## config.mk

```make
export PLATFORM = asap7
export DESIGN_NAME = game_state_ctrl_flat
export DESIGN_NICKNAME = d
export VERILOG_FILES = /design/src/rtl/game_state_ctrl_if.sv /design/src/rtl/game_state_ctrl.sv /design/src/flat_wrapper.sv
export SDC_FILE = /design/constraint.sdc
export NUM_CORES = 1
export LEC_CHECK = 0
export BUFFER_PORTS_ARGS = -buffer_cell BUFx4_ASAP7_75t_R
export CORE_MARGIN = 1
export CORE_UTILIZATION = 40
export CORNER = BC
export DETAILED_ROUTE_END_ITERATION = 16
export GPL_ROUTABILITY_DRIVEN = 0
export PLACE_DENSITY_LB_ADDON = 0.15
export SYNTH_ARGS = -nofsm -noshare
export SYNTH_HDL_FRONTEND = slang
export SYNTH_SLANG_ARGS = --single-unit
```

## constraint.sdc

```tcl
# times in ps, capacitances in fF
create_clock -name clk -period 330 [get_ports clk]
set_input_delay 33 -clock clk [delete_from_list [all_inputs] [get_ports clk]]
set_output_delay 33 -clock clk [all_outputs]
set_load 0.5 [all_outputs]
```

## src/rtl/game_state_ctrl_if.sv

```systemverilog
// Signal bundle between the game-state controller and the rest of the game logic.
// The master side drives the pixel/button inputs; the controller is the slave.
interface game_state_ctrl_if;
    logic       start;
    logic       bm_hb_on;
    logic       exp_on;
    logic       enemy_on;
    logic       pickup_on;
    logic [2:0] lives;
    logic [2:0] state;
    logic       freeze;
    logic       gameover;
    logic       bm_visible;
    logic [1:0] hit_src;
    logic       pickup_ack;

    modport master (
        output start, bm_hb_on, exp_on, enemy_on, pickup_on,
        input  lives, state, freeze, gameover, bm_visible, hit_src, pickup_ack
    );

    modport slave (
        input  start, bm_hb_on, exp_on, enemy_on, pickup_on,
        output lives, state, freeze, gameover, bm_visible, hit_src, pickup_ack
    );
endinterface

```

## src/rtl/game_state_ctrl.sv

```systemverilog
// Bomberman game-state FSM: lives, hit freeze, post-hit invulnerability with
// sprite blink, and extra-life pickups.
module game_state_ctrl #(
    parameter int START_LIVES = 5,
    parameter int MAX_LIVES   = 5,
    parameter int RESPAWN_MAX = 50000000,
    parameter int INVULN_MAX  = 150000000,
    parameter int BLINK_BIT   = 22
) (
    input  logic               clk,
    input  logic               reset,
    game_state_ctrl_if.slave   gs
);

    typedef enum logic [2:0] {
        IDLE     = 3'd0,
        PLAY     = 3'd1,
        HIT      = 3'd2,
        INVULN   = 3'd3,
        GAMEOVER = 3'd4
    } state_t;

    localparam logic [2:0]  START_L     = 3'((START_LIVES > MAX_LIVES) ? MAX_LIVES : START_LIVES);
    localparam logic [2:0]  MAX_L       = 3'(MAX_LIVES);
    localparam logic [27:0] RESPAWN_END = 28'(RESPAWN_MAX - 1);
    localparam logic [27:0] INVULN_END  = 28'(INVULN_MAX - 1);

    state_t      state_r;
    logic [27:0] timer;
    logic [2:0]  lives_r;
    logic [1:0]  hit_src_r;
    logic        start_q;
    logic        pick_q;
    logic        ack_r;

    logic start_rise;
    logic hit;
    logic pick;
    logic pick_rise;

    assign start_rise = gs.start & ~start_q;
    assign hit        = gs.bm_hb_on & (gs.exp_on | gs.enemy_on);
    assign pick       = gs.bm_hb_on & gs.pickup_on;
    // Pickups are consumed on the edge only, so standing on one never refills twice.
    assign pick_rise  = pick & ~pick_q;

    // NOTE: all state below is updated with non-blocking assignments so every
    // branch sees the pre-edge values of lives_r/timer, whatever the order.
    always_ff @(posedge clk or posedge reset) begin
        if (reset) begin
            state_r   <= IDLE;
            timer     <= '0;
            lives_r   <= 3'd0;
            hit_src_r <= 2'b00;
            start_q   <= 1'b0;
            pick_q    <= 1'b0;
            ack_r     <= 1'b0;
        end else begin
            start_q <= gs.start;
            pick_q  <= pick;
            ack_r   <= 1'b0;

            case (state_r)
                IDLE, GAMEOVER: begin
                    if (start_rise) begin
                        state_r   <= PLAY;
                        lives_r   <= START_L;
                        hit_src_r <= 2'b00;
                        timer     <= '0;
                    end
                end

                PLAY: begin
                    if (hit) begin
                        hit_src_r <= gs.exp_on ? 2'b01 : 2'b10;
                        timer     <= '0;
                        if (lives_r <= 3'd1) begin
                            state_r <= GAMEOVER;
                            lives_r <= 3'd0;
                        end else begin
                            state_r <= HIT;
                            lives_r <= lives_r - 3'd1;
                        end
                    end else if (pick_rise) begin
                        ack_r <= 1'b1;
                        if (lives_r < MAX_L) lives_r <= lives_r + 3'd1;
                    end
                end

                HIT: begin
                    if (timer == RESPAWN_END) begin
                        state_r <= INVULN;
                        timer   <= '0;
                    end else begin
                        timer <= timer + 28'd1;
                    end
                end

                INVULN: begin
                    // Hits are ignored here, so a pickup is never pre-empted.
                    if (pick_rise) begin
                        ack_r <= 1'b1;
                        if (lives_r < MAX_L) lives_r <= lives_r + 3'd1;
                    end
                    if (timer == INVULN_END) begin
                        state_r <= PLAY;
                        timer   <= '0;
                    end else begin
                        timer <= timer + 28'd1;
                    end
                end

                default: begin
                    state_r <= IDLE;
                    timer   <= '0;
                end
            endcase
        end
    end

    assign gs.state      = state_r;
    assign gs.lives      = lives_r;
    assign gs.hit_src    = hit_src_r;
    assign gs.pickup_ack = ack_r;
    assign gs.freeze     = (state_r == IDLE) || (state_r == HIT) || (state_r == GAMEOVER);
    assign gs.gameover   = (state_r == GAMEOVER);

    // NOTE: default assignment first keeps this decode free of inferred latches.
    always_comb begin
        gs.bm_visible = 1'b1;
        case (state_r)
            HIT, GAMEOVER: gs.bm_visible = 1'b0;
            INVULN:        gs.bm_visible = ~timer[BLINK_BIT];
            default:       gs.bm_visible = 1'b1;
        endcase
    end

endmodule

```

## src/flat_wrapper.sv

```systemverilog
// flat-port wrapper written by rule: the top's interface ports become plain ports
module game_state_ctrl_flat 
#(
    parameter int START_LIVES = 5,
    parameter int MAX_LIVES   = 5,
    parameter int RESPAWN_MAX = 50000000,
    parameter int INVULN_MAX  = 150000000,
    parameter int BLINK_BIT   = 22
)
  (clk, reset, gs_start, gs_bm_hb_on, gs_exp_on, gs_enemy_on, gs_pickup_on, gs_lives, gs_state, gs_freeze, gs_gameover, gs_bm_visible, gs_hit_src, gs_pickup_ack);
  game_state_ctrl_if gs_i ();
  input  logic clk;
  input  logic reset;
  input wire logic [$bits(gs_i.start)-1:0] gs_start;
  input wire logic [$bits(gs_i.bm_hb_on)-1:0] gs_bm_hb_on;
  input wire logic [$bits(gs_i.exp_on)-1:0] gs_exp_on;
  input wire logic [$bits(gs_i.enemy_on)-1:0] gs_enemy_on;
  input wire logic [$bits(gs_i.pickup_on)-1:0] gs_pickup_on;
  output wire logic [$bits(gs_i.lives)-1:0] gs_lives;
  output wire logic [$bits(gs_i.state)-1:0] gs_state;
  output wire logic [$bits(gs_i.freeze)-1:0] gs_freeze;
  output wire logic [$bits(gs_i.gameover)-1:0] gs_gameover;
  output wire logic [$bits(gs_i.bm_visible)-1:0] gs_bm_visible;
  output wire logic [$bits(gs_i.hit_src)-1:0] gs_hit_src;
  output wire logic [$bits(gs_i.pickup_ack)-1:0] gs_pickup_ack;
  assign gs_i.start = gs_start;
  assign gs_i.bm_hb_on = gs_bm_hb_on;
  assign gs_i.exp_on = gs_exp_on;
  assign gs_i.enemy_on = gs_enemy_on;
  assign gs_i.pickup_on = gs_pickup_on;
  assign gs_lives = gs_i.lives;
  assign gs_state = gs_i.state;
  assign gs_freeze = gs_i.freeze;
  assign gs_gameover = gs_i.gameover;
  assign gs_bm_visible = gs_i.bm_visible;
  assign gs_hit_src = gs_i.hit_src;
  assign gs_pickup_ack = gs_i.pickup_ack;
  game_state_ctrl #(.START_LIVES(START_LIVES), .MAX_LIVES(MAX_LIVES), .RESPAWN_MAX(RESPAWN_MAX), .INVULN_MAX(INVULN_MAX), .BLINK_BIT(BLINK_BIT)) u_core (.clk(clk), .reset(reset), .gs(gs_i));
endmodule
```

==> impl_metrics.ini <==
[die]
ios = 19
fp.dieH_um = 11.2
die_w_um = 11.2
initial_core_util_pct = 41.4
dieArea_um2 = 125
rows = 33
core_area_um2 = 81.3

[outcome]
status = finished, final reports clean

[logic_synthesis]
synth-compound-area-share_pct = 20.9
synthFlopType = DFFASRHQNx1
yosys.cell_types.count = 35
yosysSeqAreaShare_pct = 43.9
synthXorXnorAreaFrac_pct = 3.33
async_flop_share_pct = 100
synthTopCellsByArea = DFFASRHQNx1 44%, OAI21x1 6.9%, AO21x1 4.4%
syn_avg_cell_area_um2 = 0.142
syn_inst = 237
synth_top_area_cell = DFFASRHQNx1
yosysWarnings = 1
synthAdderAreaFrac_pct = 0
yosys.cell_count.top_type = DFFASRHQNx1
synth_comb_area_leader = simple AND/OR/NAND/NOR gates
netlist.area_leader.share_pct = 43.9
synth-simple-area-share_pct = 25.2
synth-seq-cells = 39
netlist_area_um2 = 33.7
synth_commonest_cells = 39 x DFFASRHQNx1, 27 x INVx1, 20 x OAI21x1

[pwr]
power.internal_uw = 331
cellPowerDensity_nw_per_um2 = 13200
p_clk_share_pct = 21.3
switching_power_uw = 183
p_leak_nw = 19.0
peakVddDrop_uv = 3030
swShare_pct = 35.7
power_frac_comb_pct = 34.7
seq_power_share_pct = 44.0

[drt]
antenna_left = 0
drc = 0
post_drt_wl_per_cell_um = 1.75
totalWireLength_um = 625
dr.pass1.iters = 3
via_per_inst = 6.66
via_count = 2378
drtIter0Drc = 74

[grt]
gr-usage-m2_pct = 16.5
grt_usage_pct = 6.62
grt_max_degree = 21
grt_util_m3_pct = 12.5
grt_pass1_wl_um = 1070
grt.busiest_layer = M2
grt_pass1_vias = 2208
grtUsagem4_pct = 1.85
grt-ovfl-total = 0

[worst_setup_path]
arrival_ps = 303
worstSetupPathType = reg2reg
end_kind = flip-flop
cp_max_fo = 7
cp-start-kind = flip-flop
cp.required_ps = 357
worstRegToRegCells = 6

[clocking]
clkTransAtPathRegs_ps = 27
cts-root-buf = BUFx2
cts_made_buffers = 5
clock_tree.buffer_depth = 2
htreeDepth = 2
cts-resized-gates = 0
cts_sinks = 39
clk_latency_ps = 39
cts_tree = done

[cells_and_area]
antenna_cells = 0
regArea_um2 = 14.8
drive_gt1_share_pct = 25.8
multi_input_area_um2 = 16.6
areaGrowthSynthToFinish_pct = 15.8
fillers = 448
final_nets = 297
final_cell_count_no_fill = 357

[placed_design]
port_buffers = 18
placed_cells = 348
post-dp-hpwl_um = 464

[sta]
fin_crit_sh_pct = 83.6
fin_crit_ps = 276
setup_viol = 0
tightest_slew_ps = 130
fin_skew_ps = 3.46
timing.fmax_mhz = 3620
relSlewSlack_pct = 59.4
hold_viol = 0
rsz0062_at_grt = no
drv_slew = 0
finalSetupTns_ps = 0

[job]
cap_violations = 0

[worst_hold_path]
hp-class = in2reg
holdPathStages = 2
[path summary, 6_finish.rpt]
path	start	endpoint	slack [ps]
setup / recovery	u_core.timer[0]	u_core.timer[25]	54
hold / removal	gs_exp_on	u_core.gs.hit_src[1]	3
setup reg to reg	u_core.timer[0]	u_core.timer[25]	54
hold reg to reg	u_core.timer[6]	u_core.timer[6]	41
max in group asynchronous	reset	u_core.gs.pickup_ack	230
min in group asynchronous	reset	u_core.gs.hit_src[0]	25
[kinds of logic (layout without fill, tap and decap cells)]
kind of cell,count (synthesis),in the layout
AND/OR/NAND/NOR,87,87
AO/OA/AOI/OAI,64,64
flip-flops,39,39
buffers and inverters,39,55
XOR/XNOR,7,7
other,1,39
[timing repair]
action / CTS / global route
setup buffers: 0 / 0
endpoints found under the hold margin: 1 / 0
hold buffers: 1 / 0
setup endpoints to repair: 0 / 0
[final cells by class]
type,instances,share of cell area (%)
inverter,27,3.03
clock buffer,8,2.02
tap,66,4.93
multi-input combinational,158,42.6
timing repair buffer,20,5.12
tie,39,4.37
sequential,39,37.9
[critical path: stages, from the launching register on]
cell	delay (ps)
DFFASRHQNx1	63
OR5x1	53
OR3x1	30
OR3x2	35
OR3x1	37
XOR2x2	30
AND2x2	14
[cell usage in the layout, fill, tap and decap left out]
cell          n
DFFASRHQNx1  39
OR4x2         3
NOR2x1        9
BUFx4        18
AO21x1       17
OR2x4         1
AO32x1        3
OA22x2        1
NOR3x1        4
BUFx8         2
BUFx3         1
NAND2x1       9
AO221x1       2
OA211x2       5
AND4x1        3
OR3x4         2
OR4x1         7
OR3x2         1
AOI22x1       1
OR5x1         5
OA21x2        8
OAI22x1       1
OR2x2         7
INVx1        27
OR3x1         9
TIEHIx1      39
AND3x1       13
AOI21x1       4
AND5x1        2
BUFx2         7
AND3x2        1
XNOR2x2       5
OAI21x1      20
AND2x2       11
AO22x1        2
XOR2x2        2
[state kept, by name, indices dropped and copies added, names as in the netlist]
register              flops
u_core.gs.lives           3
u_core.gs.pickup_ack      1
u_core.start_q            1
u_core.gs.hit_src         2
u_core.gs.state           3
u_core.timer             28
u_core.pick_q             1
[power groups by stage]
stage	logic [mW]	clock network, mW	registers (mW)
6_report	0.178	0.110	0.226
5_1_grt	0.188	0.116	0.230
4_1_cts	0.179	0.112	0.226
3_5_place_dp	0.179	0	0.230
3_3_place_gp	0.178	0	0.230
2_1_floorplan	0.157	0	0.213
[per-layer routing]
layer / wire length, um / vias to the layer above
M6: 0 / 0
M4: 38 / 18
M2: 268 / 1350
M5: 14 / 0
M1: - / 898
M3: 304 / 112
M7: 0 / -
[stage by stage]
step,area [um^2],total power [mW],worst slack (ps),hold slack (ps),util [%]
finish,39.0,0.514,54.1,2.89,48.0
global placement,38.2,0.408,61.6,40.0,46.9
global route,39.0,0.534,46.8,0.258,48.0
CTS,39.0,0.517,56.1,1.58,48.0
floorplan,35.4,0.371,75.1,23.0,-
detailed placement,38.2,0.409,60.3,40.1,46.9
(Power assumes the default switching activity.)
